===== src/rtl/y86_pkg.sv =====
// -----------------------------------------------------------------------------
// y86_pkg
// Shared definitions for the Y86-64 decode-stage register selection and the
// in-flight destination scoreboard.
//   - instruction codes (HALT..POPQ)
//   - register IDs: NREG ("no register") and RSP (stack pointer)
//   - sb_entry_t: one scoreboard slot holding the {dstE, dstM} of an
//     instruction that has left decode
//   - ret_state_t: states of the ret fetch-hold FSM
// -----------------------------------------------------------------------------
package y86_pkg;

   localparam int REG_ID_W = 4;

   typedef logic [REG_ID_W-1:0] reg_id_t;

   localparam reg_id_t NREG = 4'hF;
   localparam reg_id_t RSP  = 4'h4;

   localparam logic [3:0] I_HALT   = 4'h0;
   localparam logic [3:0] I_NOP    = 4'h1;
   localparam logic [3:0] I_CMOVXX = 4'h2;
   localparam logic [3:0] I_IRMOVQ = 4'h3;
   localparam logic [3:0] I_RMMOVQ = 4'h4;
   localparam logic [3:0] I_MRMOVQ = 4'h5;
   localparam logic [3:0] I_OPQ    = 4'h6;
   localparam logic [3:0] I_JXX    = 4'h7;
   localparam logic [3:0] I_CALL   = 4'h8;
   localparam logic [3:0] I_RET    = 4'h9;
   localparam logic [3:0] I_PUSHQ  = 4'hA;
   localparam logic [3:0] I_POPQ   = 4'hB;

   typedef struct packed {
      reg_id_t dstE;
      reg_id_t dstM;
   } sb_entry_t;

   // A slot that names no destination; this is what a bubble carries.
   localparam sb_entry_t SB_EMPTY = '{dstE: NREG, dstM: NREG};

   typedef enum logic {
      RET_IDLE,
      RET_HOLD
   } ret_state_t;

endpackage


===== src/rtl/y86_inflight_pipe.sv =====
// -----------------------------------------------------------------------------
// y86_inflight_pipe
// NSTAGES-deep shift register of destination entries for the instructions
// downstream of decode (slot 0 = the instruction now in E). Each cycle the
// entries advance by one and the oldest falls off the end; slot 0 takes the
// pushed entry, or an empty entry when nothing issues.
// Ports:
//   clk       in   rising-edge clock
//   rst_n     in   synchronous active-low reset (all slots emptied)
//   push      in   an instruction issues from D this cycle
//   push_ent  in   {dstE, dstM} of the issuing instruction
//   head      out  current slot 0 (the instruction in E)
//   busy_mask out  registered: bit r set when any slot names register r
// -----------------------------------------------------------------------------
module y86_inflight_pipe
   import y86_pkg::*;
#(
   parameter int NSTAGES = 3,
   parameter int NREGS   = 15
) (
   input  logic             clk,
   input  logic             rst_n,
   input  logic             push,
   input  sb_entry_t        push_ent,
   output sb_entry_t        head,
   output logic [NREGS-1:0] busy_mask
);

   sb_entry_t        ent     [NSTAGES];
   sb_entry_t        ent_nxt [NSTAGES];
   logic [NREGS-1:0] mask_nxt;

   // Next contents of the pipe: a new entry (or a bubble) enters slot 0 and
   // everything else moves one stage further downstream.
   always_comb begin
      ent_nxt[0] = push ? push_ent : SB_EMPTY;
      for (int k = 1; k < NSTAGES; k++) begin
         ent_nxt[k] = ent[k-1];
      end
   end

   // The busy mask is built from the next-state entries so that, once
   // registered, it describes exactly the entries held during that cycle.
   // NREG lies outside 0..NREGS-1 and therefore never sets a bit.
   always_comb begin
      mask_nxt = '0;
      for (int r = 0; r < NREGS; r++) begin
         for (int k = 0; k < NSTAGES; k++) begin
            if (ent_nxt[k].dstE == reg_id_t'(r) || ent_nxt[k].dstM == reg_id_t'(r)) begin
               mask_nxt[r] = 1'b1;
            end
         end
      end
   end

   // Entry storage and registered busy mask.
   always_ff @(posedge clk) begin
      if (!rst_n) begin
         for (int k = 0; k < NSTAGES; k++) begin
            ent[k] <= SB_EMPTY;
         end
         busy_mask <= '0;
      end else begin
         for (int k = 0; k < NSTAGES; k++) begin
            ent[k] <= ent_nxt[k];
         end
         busy_mask <= mask_nxt;
      end
   end

   assign head = ent[0];

endmodule


===== src/rtl/y86_regsel_scoreboard.sv =====
// -----------------------------------------------------------------------------
// y86_regsel_scoreboard
// Decode-stage register selection for the pipelined Y86-64 core, with an
// in-flight destination scoreboard, load-use stall/bubble generation and a
// fetch hold of RET_BUBBLES cycles after a ret issues.
// Ports:
//   clk_i         in   rising-edge clock
//   rst_n_i       in   synchronous active-low reset
//   D_valid_i     in   D holds a real instruction
//   D_icode_i     in   icode in D
//   D_rA_i        in   rA field
//   D_rB_i        in   rB field
//   flush_i       in   mispredict squash of the instruction in D
//   d_srcA_o      out  source A register (NREG when none)
//   d_srcB_o      out  source B register
//   d_dstE_o      out  E-destination register
//   d_dstM_o      out  M-destination register
//   stall_o       out  hold F and D (load-use)
//   bubble_o      out  inject a bubble into E
//   fetch_hold_o  out  ret pending, fetch must not advance the PC
//   busy_mask_o   out  bit r = register r is a pending destination downstream
// -----------------------------------------------------------------------------
module y86_regsel_scoreboard
   import y86_pkg::*;
#(
   parameter int REG_W       = 4,
   parameter int NREGS       = 15,
   parameter int NSTAGES     = 3,
   parameter int RET_BUBBLES = 3
) (
   input  logic             clk_i,
   input  logic             rst_n_i,
   input  logic             D_valid_i,
   input  logic [3:0]       D_icode_i,
   input  logic [REG_W-1:0] D_rA_i,
   input  logic [REG_W-1:0] D_rB_i,
   input  logic             flush_i,
   output logic [REG_W-1:0] d_srcA_o,
   output logic [REG_W-1:0] d_srcB_o,
   output logic [REG_W-1:0] d_dstE_o,
   output logic [REG_W-1:0] d_dstM_o,
   output logic             stall_o,
   output logic             bubble_o,
   output logic             fetch_hold_o,
   output logic [NREGS-1:0] busy_mask_o
);

   localparam int CNT_W = $clog2(RET_BUBBLES + 1);

   reg_id_t    src_a;
   reg_id_t    src_b;
   reg_id_t    dst_e;
   reg_id_t    dst_m;
   sb_entry_t  head;
   reg_id_t    load_dst;
   logic       hazard;
   logic       issue;
   ret_state_t state;
   logic [CNT_W-1:0] ret_cnt;

   // Register selection from icode/rA/rB. Anything not a valid instruction,
   // including icodes beyond POPQ, selects no register at all.
   always_comb begin
      src_a = NREG;
      src_b = NREG;
      dst_e = NREG;
      dst_m = NREG;
      if (D_valid_i) begin
         case (D_icode_i)
            I_CMOVXX: begin
               src_a = D_rA_i;
               dst_e = D_rB_i;
            end
            I_IRMOVQ: begin
               dst_e = D_rB_i;
            end
            I_RMMOVQ: begin
               src_a = D_rA_i;
               src_b = D_rB_i;
            end
            I_MRMOVQ: begin
               src_b = D_rB_i;
               dst_m = D_rA_i;
            end
            I_OPQ: begin
               src_a = D_rA_i;
               src_b = D_rB_i;
               dst_e = D_rB_i;
            end
            I_CALL: begin
               src_b = RSP;
               dst_e = RSP;
            end
            I_RET: begin
               src_a = RSP;
               src_b = RSP;
               dst_e = RSP;
            end
            I_PUSHQ: begin
               src_a = D_rA_i;
               src_b = RSP;
               dst_e = RSP;
            end
            I_POPQ: begin
               src_a = RSP;
               src_b = RSP;
               dst_e = RSP;
               dst_m = D_rA_i;
            end
            default: begin
            end
         endcase
      end
   end

   assign d_srcA_o = src_a;
   assign d_srcB_o = src_b;
   assign d_dstE_o = dst_e;
   assign d_dstM_o = dst_m;

   // Load-use: only the instruction in E can still be waiting on memory for
   // a value D wants. One cycle later it sits in M and forwarding covers it,
   // so a single producer/consumer pair stalls for exactly one cycle.
   // A squash in D overrides the stall: the consumer is discarded anyway.
   assign load_dst = head.dstM;
   assign hazard   = (load_dst != NREG) &&
                     (((src_a != NREG) && (src_a == load_dst)) ||
                      ((src_b != NREG) && (src_b == load_dst)));
   assign stall_o  = hazard & ~flush_i;
   assign bubble_o = hazard | flush_i;
   assign issue    = D_valid_i & ~stall_o & ~flush_i;

   y86_inflight_pipe #(
      .NSTAGES (NSTAGES),
      .NREGS   (NREGS)
   ) u_pipe (
      .clk       (clk_i),
      .rst_n     (rst_n_i),
      .push      (issue),
      .push_ent  ('{dstE: dst_e, dstM: dst_m}),
      .head      (head),
      .busy_mask (busy_mask_o)
   );

   // Ret fetch hold. The counter is loaded only when the ret actually issues
   // (a stalled ret waits), then counts down; the hold ends on the cycle the
   // count reaches 1, giving RET_BUBBLES hold cycles. A flush during the hold
   // cancels it immediately. fetch_hold_o is registered alongside the state.
   always_ff @(posedge clk_i) begin
      if (!rst_n_i) begin
         state        <= RET_IDLE;
         ret_cnt      <= '0;
         fetch_hold_o <= 1'b0;
      end else begin
         case (state)
            RET_IDLE: begin
               if (issue && (D_icode_i == I_RET)) begin
                  state        <= RET_HOLD;
                  ret_cnt      <= CNT_W'(RET_BUBBLES);
                  fetch_hold_o <= 1'b1;
               end
            end
            RET_HOLD: begin
               if (flush_i || (ret_cnt == CNT_W'(1))) begin
                  state        <= RET_IDLE;
                  ret_cnt      <= '0;
                  fetch_hold_o <= 1'b0;
               end else begin
                  ret_cnt <= ret_cnt - CNT_W'(1);
               end
            end
            default: begin
               state        <= RET_IDLE;
               ret_cnt      <= '0;
               fetch_hold_o <= 1'b0;
            end
         endcase
      end
   end

endmodule


===== config.mk =====
export PLATFORM = asap7
export DESIGN_NAME = y86_regsel_scoreboard
export DESIGN_NICKNAME = d
export VERILOG_FILES = /design/src/rtl/y86_pkg.sv /design/src/rtl/y86_inflight_pipe.sv /design/src/rtl/y86_regsel_scoreboard.sv
export SDC_FILE = /design/constraint.sdc
export NUM_CORES = 1
export LEC_CHECK = 0
export ABC_AREA = 0
export BUFFER_PORTS_ARGS = -buffer_cell BUFx2_ASAP7_75t_R
export CAP_MARGIN = 20
export CORE_MARGIN = 1
export CORE_UTILIZATION = 42
export CORNER = TC
export DETAILED_ROUTE_END_ITERATION = 7
export GPL_TIMING_DRIVEN = 1
export REMOVE_ABC_BUFFERS = 1
export SLEW_MARGIN = 30
export SYNTH_ARGS = -nofsm -noshare
export SYNTH_HDL_FRONTEND = slang
export SYNTH_SLANG_ARGS = --single-unit
export TNS_END_PERCENT = 1

===== constraint.sdc =====
# times in ps, capacitances in fF
create_clock -name clk_i -period 560 [get_ports clk_i]
set_clock_uncertainty 10 [all_clocks]
set_input_delay 84 -clock clk_i [delete_from_list [all_inputs] [get_ports clk_i]]
set_output_delay 84 -clock clk_i [all_outputs]
set_load 2 [all_outputs]

==> flow_summary.yaml, run 1 <==
status:
  status: "completed"
pwr:
  p_comb_frac: 0.180
  power_density_nw_per_um2: 4318
  p_int_mw: 0.1383
  switching_power_mw: 0.05072
  leakage_nw: 43.16
  pwr-share-seq: 0.397
  swShare: 0.2682
  ir_drop_mv: 1.200
  p_clk_frac: 0.423
placed_design:
  port_buffers: 49
  place_area_um2: 42.34
  place_congestion: 0.6255
  dpl.hpwl_um: 726.9
  pre_cts_ws_ps: 75.02
clock_tree:
  clk_latency_ps: 55
  clkTransAtPathRegs_ps: 36
  htree_levels: 2
  clockRootBuffer: "BUFx2"
  tritoncts: "built"
  clk_path_buf_depth: 2
  clkSinkCount: 35
  cts_hold_buffers: 0
  cts_made_buffers: 5
  postCtsSetupBuffers: 0
  cts-resized-gates: 0
timing:
  relSlewSlack: 0.5988
  setup_slack_ps: 70.14
  setup_viol: 0
  tns_ps: 0
  drv_slew: 0
  fmax_ghz: 2.041
  period_needed_ps: 489.9
  fin_crit_sh: 0.8748
  worst_pin_slew_ps: 128.4
  rsz0062_at_grt: "false"
  hold_violations: 0
  holdWs_ps: 46.81
synth:
  synth_area_leaders: "DFFHQNx1, AND3x1, OA21x2"
  syn-cell-area_um2: 39.34
  async_reset_ff_frac: 0
  synth_compound_area_frac: 0.2342
  synthSimpleGateAreaFrac: 0.3718
  yosysTopAreaCell: "DFFHQNx1"
  yosysUniqueCellTypes: 34
  syn_inst: 353
  synth.most_common_cell: "INVx1"
  synth_commonest_cells: "INVx1, DFFHQNx1, AND3x1"
  synth-seq-area-share: 0.2595
  synth-warning-count: 1
  synth_top_area_frac: 0.2595
  synthAdderAreaFrac: 0
  yosys.area_share.xor_xnor: 0.01297
  ys.flop_type: "DFFHQNx1"
  synth_comb_area_leader: "simple AND/OR/NAND/NOR gates"
  synth_seq_cells: 35
  avgSynthCellArea_um2: 0.1114
critical_path:
  critPathArrivalTime_ps: 396
  cp.required_ps: 466
  crit_start: "D_valid_i"
  cpMaxStageDelayCell: "OR5x2"
  crit_fanout: 15
  r2r-start: "u_pipe.ent[0][0]"
  max_stage_delay_ps: 68
  crit_buf_inv: 3
  end_kind: "primary output"
  critPathLaunchType: "primary input"
  crit_family: "simple AND/OR/NAND/NOR gates"
  path_class: "in2out"
  crit_top_cell: "BUFx2"
  cp_cell_sequence: "BUFx2 > INVx1 > OR5x2 > AND3x2 > NAND3x1 > AND4x2 > OR3x1 > BUFx2"
detailed_routing:
  firstDrtPassIters: 4
  wire_per_inst_um: 2.060
  ant_nets: 0
  drt_iter0_drc: 58
  routed_via_density: 7.291
  drc: 0
  wirelength_um: 933
  vias: 3303
grt:
  grt_overflow_total: 0
  grt_busiest_layer: "M2"
  grt_pass1_vias: 2955
  grtUsageTotal: 0.08456
  grt_use_m4: 0.03133
  m2_usage: 0.1941
  use_m3: 0.1618
  grt_max_degree: 31
  grt_pass1_wl_um: 1468
floorplanning:
  die_area_um2: 136.4
  rows: 35
  die_y_um: 11.68
  core_um2: 90.83
  pin_count: 50
  start_util: 0.4331
  dieWidth_um: 11.68
finish:
  layout-drive-gt1-share: 0.3342
  syn_to_final_growth_pct: 11.30
  multiInputGateArea_um2: 24.35
  n_fill_cell: 517
  final_nets: 398
  finalInstanceArea_um2: 43.78
  antenna_cells: 0
  regArea_um2: 10.21
min_path:
  hold_start: "u_pipe.ent[0][7]"
  hp-class: "reg2reg"
job:
  maxCapViolCount: 0
-- path summary, 6_finish.rpt --
kind                              end  slack, ps  cells after the start
setup reg to reg  u_pipe.busy_mask[6]        178                      9
hold reg to reg     u_pipe.ent[0][15]         47                      1
hold / removal      u_pipe.ent[0][15]         47                      1
setup / recovery             bubble_o         70                      8
-- through the flow --
step	power [mW]	util	std cells
global placement	0.1121	0.4661	445
detailed placement	0.1122	0.4661	445
CTS	0.1897	0.4820	453
floorplan	0.1004	-	325
global route	0.1935	0.4820	453
finish	0.1891	0.4820	453
-- registers in the layout, indices dropped and copies added, names as in the netlist --
| name | cells |
|---|---|
| u_pipe.busy_mask | 15 |
| fetch_hold_o | 1 |
| state | 1 |
| ret_cnt | 2 |
| u_pipe.ent | 16 |
-- cell usage in the layout, fill, tap and decap left out --
master	synthesis	layout
AND3x1	32	32
OA211x2	1	1
INVx1	45	45
BUFx3	6	1
AND2x4	1	1
AO33x2	3	3
NAND2x1	18	18
OAI21x1	3	3
AND5x1	5	5
AO32x1	16	16
OA22x2	1	1
AND3x2	1	1
OR5x1	1	1
NOR2x1	23	23
OA21x2	26	26
NOR2x2	2	2
BUFx10	0	1
OR4x1	10	10
INVx2	2	2
AND4x1	15	15
XNOR2x1	2	2
OR2x2	3	3
AO21x1	20	20
AND2x2	26	26
NAND3x1	2	2
AO221x1	9	9
OR3x1	14	14
AOI21x1	5	5
XNOR2x2	1	1
BUFx2	13	54
AND4x2	2	2
OR5x2	1	1
BUFx24	0	2
DFFHQNx1	35	35
-- kinds of logic after synthesis --
logic type,Yosys count
xor+xnor,3
compound gates,84
buf+inv,75
simple gates,156
flops,35
-- per-layer routing --
layer | share of wire | routed length (µm)
M5 | 0.030 | 28
M3 | 0.47 | 438
M2 | 0.37 | 349
M7 | 0 | 0
M4 | 0.13 | 117
M6 | 0 | 0
-- power by group through the flow --
stage | Combinational, mW | Sequential, mW | Clock [mW]
6_report | 0.0341 | 0.0750 | 0.0799
5_1_grt | 0.0358 | 0.0750 | 0.0826
4_1_cts | 0.0339 | 0.0750 | 0.0807
3_5_place_dp | 0.0338 | 0.0784 | 0
3_3_place_gp | 0.0338 | 0.0784 | 0
2_1_floorplan | 0.0221 | 0.0783 | 0
-- worst register-to-register path: stages (launching register included) --
cell and delay (ps):
DFFHQNx1 86, INVx1 41, AND2x2 37, AOI21x1 12, AND4x1 34, AND4x2 43
NOR2x2 16, BUFx3 39, AND5x1 41, OA21x2 23
-- final cells by class --
class / instances / share of cell area
flip-flops and latches: 35 / 0.2331
clock buffers: 8 / 0.03297
inverters: 47 / 0.04762
well taps: 70 / 0.04662
repair buffers: 50 / 0.08358
multi-input cells: 243 / 0.5561
Power figures use the tool's default switching activity.
==> run 2: changes to the inputs <==
Settings changed: CORE_UTILIZATION 42 to 50, PLACE_DENSITY from default to 0.73.
==> flow_summary.yaml, run 2 (same netlist as run 1, synthesis figures left out) <==
pwr:
  pwr-share-seq: 0.484
  p_clk_frac: 0.296
  p_int_mw: 0.1051
  p_comb_frac: 0.221
  leakage_nw: 42.04
  switching_power_mw: 0.05009
  total_power_mw: 0.1552
  swShare: 0.3227
  power_density_nw_per_um2: 3610
  ir_drop_mv: 1.054
floorplanning:
  pin_count: 50
  core_um2: 76.05
  start_util: 0.5173
  die_area_um2: 118.1
  dieWidth_um: 10.87
  rows: 32
  die_y_um: 10.87
detailed_routing:
  wirelength_um: 895
  firstDrtPassIters: 4
  routed_via_density: 7.451
  drc: 0
  vias: 3338
  drt_iter0_drc: 36
  ant_nets: 0
  wire_per_inst_um: 1.998
timing:
  drv_slew: 0
  worst_pin_slew_ps: 121.9
  hold_violations: 0
  fin_crit_sh: 0.8699
  tns_ps: 0
  rsz0062_at_grt: "false"
  holdWs_ps: 46.34
  period_needed_ps: 487.1
  setup_viol: 0
  fmax_ghz: 2.053
  relSlewSlack: 0.6192
finish:
  antenna_cells: 0
  reg.largest.list: "u_pipe.ent x16, u_pipe.busy_mask x15, ret_cnt x2"
  largest-register: "u_pipe.ent"
  fin_cells: 448
  final_common_cell: "BUFx2"
  final_nets: 399
  syn_to_final_growth_pct: 9.303
  finalInstanceArea_um2: 43.00
  final_cell_mix: "BUFx2, INVx1, DFFHQNx1, AND3x1"
  largest_reg_flops: 16
  layout-drive-gt1-share: 0.3359
  n_fill_cell: 456
grt:
  grt_max_degree: 31
  grt_pass1_wl_um: 1418
  grtUsageTotal: 0.09153
  grt_overflow_total: 0
  grt_pass1_vias: 2978
placed_design:
  dp_cells: 440
  dpl.hpwl_um: 704.9
  place_area_um2: 42.25
  port_buffers: 49
  place_congestion: 0.5988
min_path:
  hp-class: "reg2reg"
  min_path_cells: 1
critical_path:
  r2r-start: "u_pipe.ent[0][3]"
  critPathArrivalTime_ps: 393
  reg2reg_depth: 9
  end_kind: "primary output"
  max_stage_delay_ps: 48
  cp.depth: 8
  cp.required_ps: 466
  cpMaxStageDelayCell: "OR3x1"
  crit_buf_inv: 3
  reg2reg_setup_slack_ps: 181
  crit_start: "D_icode_i[2]"
  timing.rr.end: "u_pipe.busy_mask[8]"
  crit_family: "simple AND/OR/NAND/NOR gates"
  crit_fanout: 12
  critPathLaunchType: "primary input"
  path_class: "in2out"
  cp_cell_sequence: "BUFx2 > INVx1 > NAND2x1 > AO21x1 > OA22x2 > AND4x2 > OR3x1 > BUFx2"
  critPathCapture: "bubble_o"
  crit_top_cell: "BUFx2"
clock_tree:
  clkTransAtPathRegs_ps: 37
  cts_hold_buffers: 0
  clk_path_buf_depth: 2
  cts_made_buffers: 5
  clockRootBuffer: "BUFx2"
  cts-resized-gates: 0
  clkSinkCount: 35
  tritoncts: "built"
  postCtsSetupBuffers: 0
  clk_latency_ps: 54
  htree_levels: 2
job:
  maxCapViolCount: 0
status:
  status: "completed"
==> run 2: cell types whose count changed in the layout (fill, tap and decap cells not counted) <==
cell    before  now
BUFx24       2    0
INVx5        0    1
INVx3        0    1
BUFx3        1    2
==> run 2: worst min path at each step <==
stage / from / endpoint / slack, ps
after floorplan: u_pipe.ent[0][7] / u_pipe.ent[0][15] / 45
after global placement: u_pipe.ent[0][7] / u_pipe.ent[0][15] / 48
after detailed placement: u_pipe.ent[0][7] / u_pipe.ent[0][15] / 48
after CTS: u_pipe.ent[0][7] / u_pipe.ent[0][15] / 47
after global routing: u_pipe.ent[0][7] / u_pipe.ent[0][15] / 50
final: u_pipe.ent[0][7] / u_pipe.ent[0][15] / 46
==> run 2: per-layer routing <==
layer,vias up,GRT usage,routed length (µm),share of wire
M1,1309,-,-,-
M2,1750,0.2023,316,0.35
M5,0,0.02708,27,0.030
M4,28,0.02708,103,0.12
M3,251,0.1867,448,0.50
M6,0,0,0,0
M7,-,0,0,0
==> run 2: power groups by stage <==
stage	logic, mW	registers, mW	clock network (mW)
floorplan	0.0221	0.0783	0
global placement	0.0336	0.0784	0
detailed placement	0.0339	0.0784	0
CTS	0.0340	0.0750	0.0462
global route	0.0356	0.0751	0.0487
finish	0.0343	0.0751	0.0459
==> run 2: cell type report <==
type / instances / area [µm²] / area share
flip-flops and latches: 35 / 10.21 / 0.2374
repair buffers: 51 / 3.747 / 0.08715
clock buffers: 6 / 0.5686 / 0.01322
inverters: 47 / 2.085 / 0.04849
multi-input cells: 243 / 24.35 / 0.5663
clock inverters: 2 / 0.1750 / 0.004069
well taps: 64 / 1.866 / 0.04340
==> run 2: through the flow <==
| step | util | setup WS, ps |
|---|---|---|
| finish | 0.5654 | 72.87 |
| global route | 0.5654 | 61.49 |
| CTS | 0.5654 | 77.34 |
| detailed placement | 0.5556 | 78.56 |
| global placement | 0.5556 | 84.94 |
| floorplan | - | 149.4 |
==> run 3: changes to the inputs <==
Settings changed: HOLD_SLACK_MARGIN from default to 6.0, PLACE_DENSITY 0.73 to default, PLACE_DENSITY_LB_ADDON from default to 0.08.
==> flow_summary.yaml, run 3 (same netlist as run 1, synthesis figures left out) <==
detailed_routing:
  drt_iter0_drc: 165
  routed_via_density: 7.462
  ant_nets: 0
  wirelength_um: 882
  firstDrtPassIters: 4
  drc: 0
  vias: 3343
  wire_per_inst_um: 1.969
floorplanning:
  start_util: 0.5173
  die_y_um: 10.87
  die_area_um2: 118.1
  dieWidth_um: 10.87
  core_um2: 76.05
  pin_count: 50
  rows: 32
clock_tree:
  clockRootBuffer: "BUFx2"
  cts_made_buffers: 5
  clkSinkCount: 35
  clk_path_buf_depth: 2
  cts_hold_buffers: 0
  clk_latency_ps: 55
  postCtsSetupBuffers: 0
  clkTransAtPathRegs_ps: 38
  cts-resized-gates: 0
  htree_levels: 2
  tritoncts: "built"
min_path:
  min_path_cells: 1
  hp-class: "reg2reg"
  hold_start: "u_pipe.ent[0][7]"
  holdPathEnd: "u_pipe.ent[0][15]"
placed_design:
  place_area_um2: 42.25
  dp_cells: 440
  port_buffers: 49
  place_congestion: 0.5624
  pre_cts_ws_ps: 109.0
  dpl.hpwl_um: 689.2
timing:
  rsz0062_at_grt: "false"
  fmax_ghz: 2.193
  drv_slew: 0
  hold_violations: 0
  worst_pin_slew_ps: 126.3
  relSlewSlack: 0.6054
  setup_slack_ps: 104.1
  setup_viol: 0
  tns_ps: 0
  fin_crit_sh: 0.8142
  period_needed_ps: 455.9
critical_path:
  reg2reg_setup_slack_ps: 185
  r2r-start: "u_pipe.ent[0][3]"
  end_kind: "primary output"
  critPathArrivalTime_ps: 362
  critPathLaunchType: "primary input"
  timing.rr.end: "u_pipe.busy_mask[6]"
  cp.required_ps: 466
  path_class: "in2out"
  reg2reg_depth: 9
  crit_fanout: 12
pwr:
  total_power_mw: 0.1556
  leakage_nw: 42.05
  ir_drop_mv: 1.348
  power_density_nw_per_um2: 3619
finish:
  final_cell_mix: "BUFx2, INVx1, DFFHQNx1, AND3x1"
  reg.largest.list: "u_pipe.ent x16, u_pipe.busy_mask x15, ret_cnt x2"
  antenna_cells: 0
  layout-drive-gt1-share: 0.3359
  largest_reg_flops: 16
  fin_cells: 448
  finalInstanceArea_um2: 43.00
  final_nets: 399
  final_common_cell: "BUFx2"
  syn_to_final_growth_pct: 9.303
  largest-register: "u_pipe.ent"
grt:
  m2_usage: 0.2011
  grt_max_degree: 31
  grt_pass1_wl_um: 1369
  grtUsageTotal: 0.08806
  grt_pass1_vias: 2933
  grt_use_m4: 0.02374
  use_m3: 0.1762
  grt_overflow_total: 0
  grt_busiest_layer: "M2"
job:
  maxCapViolCount: 0
status:
  status: "completed"
## run 3: critical path, cell delays in order
cell	delay (ps)
BUFx2	32
INVx1	39
NAND2x1	47
AO21x1	39
XNOR2x1	26
AND4x2	43
OR3x1	24
BUFx2	24
## run 3: worst max path at each step
stage                     slack, ps         start             endpoint  cells after the start
after global routing             96     D_valid_i             bubble_o                      8
after global placement          110  D_icode_i[2]              stall_o                      9
final                           104  D_icode_i[2]             bubble_o                      8
after detailed placement        109     D_valid_i  u_pipe.busy_mask[6]                     10
after CTS                       109  D_icode_i[2]             bubble_o                      8
after floorplan                 149  D_icode_i[0]              stall_o                      7
## run 3: area by class of cell
type | instances | area [µm²]
clock buffer | 6 | 0.5686
clock inverter | 2 | 0.1750
fill | 454 | 33.05
inverter | 47 | 2.085
multi-input combinational | 243 | 24.35
sequential | 35 | 10.21
tap | 64 | 1.866
timing repair buffer | 51 | 3.747
## run 3: power by group
group | switching, mW | internal (mW)
logic | 0.0218 | 0.0125
clock network | 0.0277 | 0.0184
registers | 0.000764 | 0.0743
## run 3: through the flow
step                  util  hold WS (ps)
global route        0.5654         51.61
CTS                 0.5654         49.07
global placement    0.5556         49.59
finish              0.5654         47.84
floorplan                -         44.83
detailed placement  0.5556         50.06
## run 3: layer usage
metal  vias to the layer above  wire length (µm)  share of wire
M1                        1309                 -              -
M2                        1739               313           0.35
M3                         259               436           0.49
M4                          36               101           0.11
M5                           0                30          0.034
M6                           0                 0              0
M7                           -                 0              0
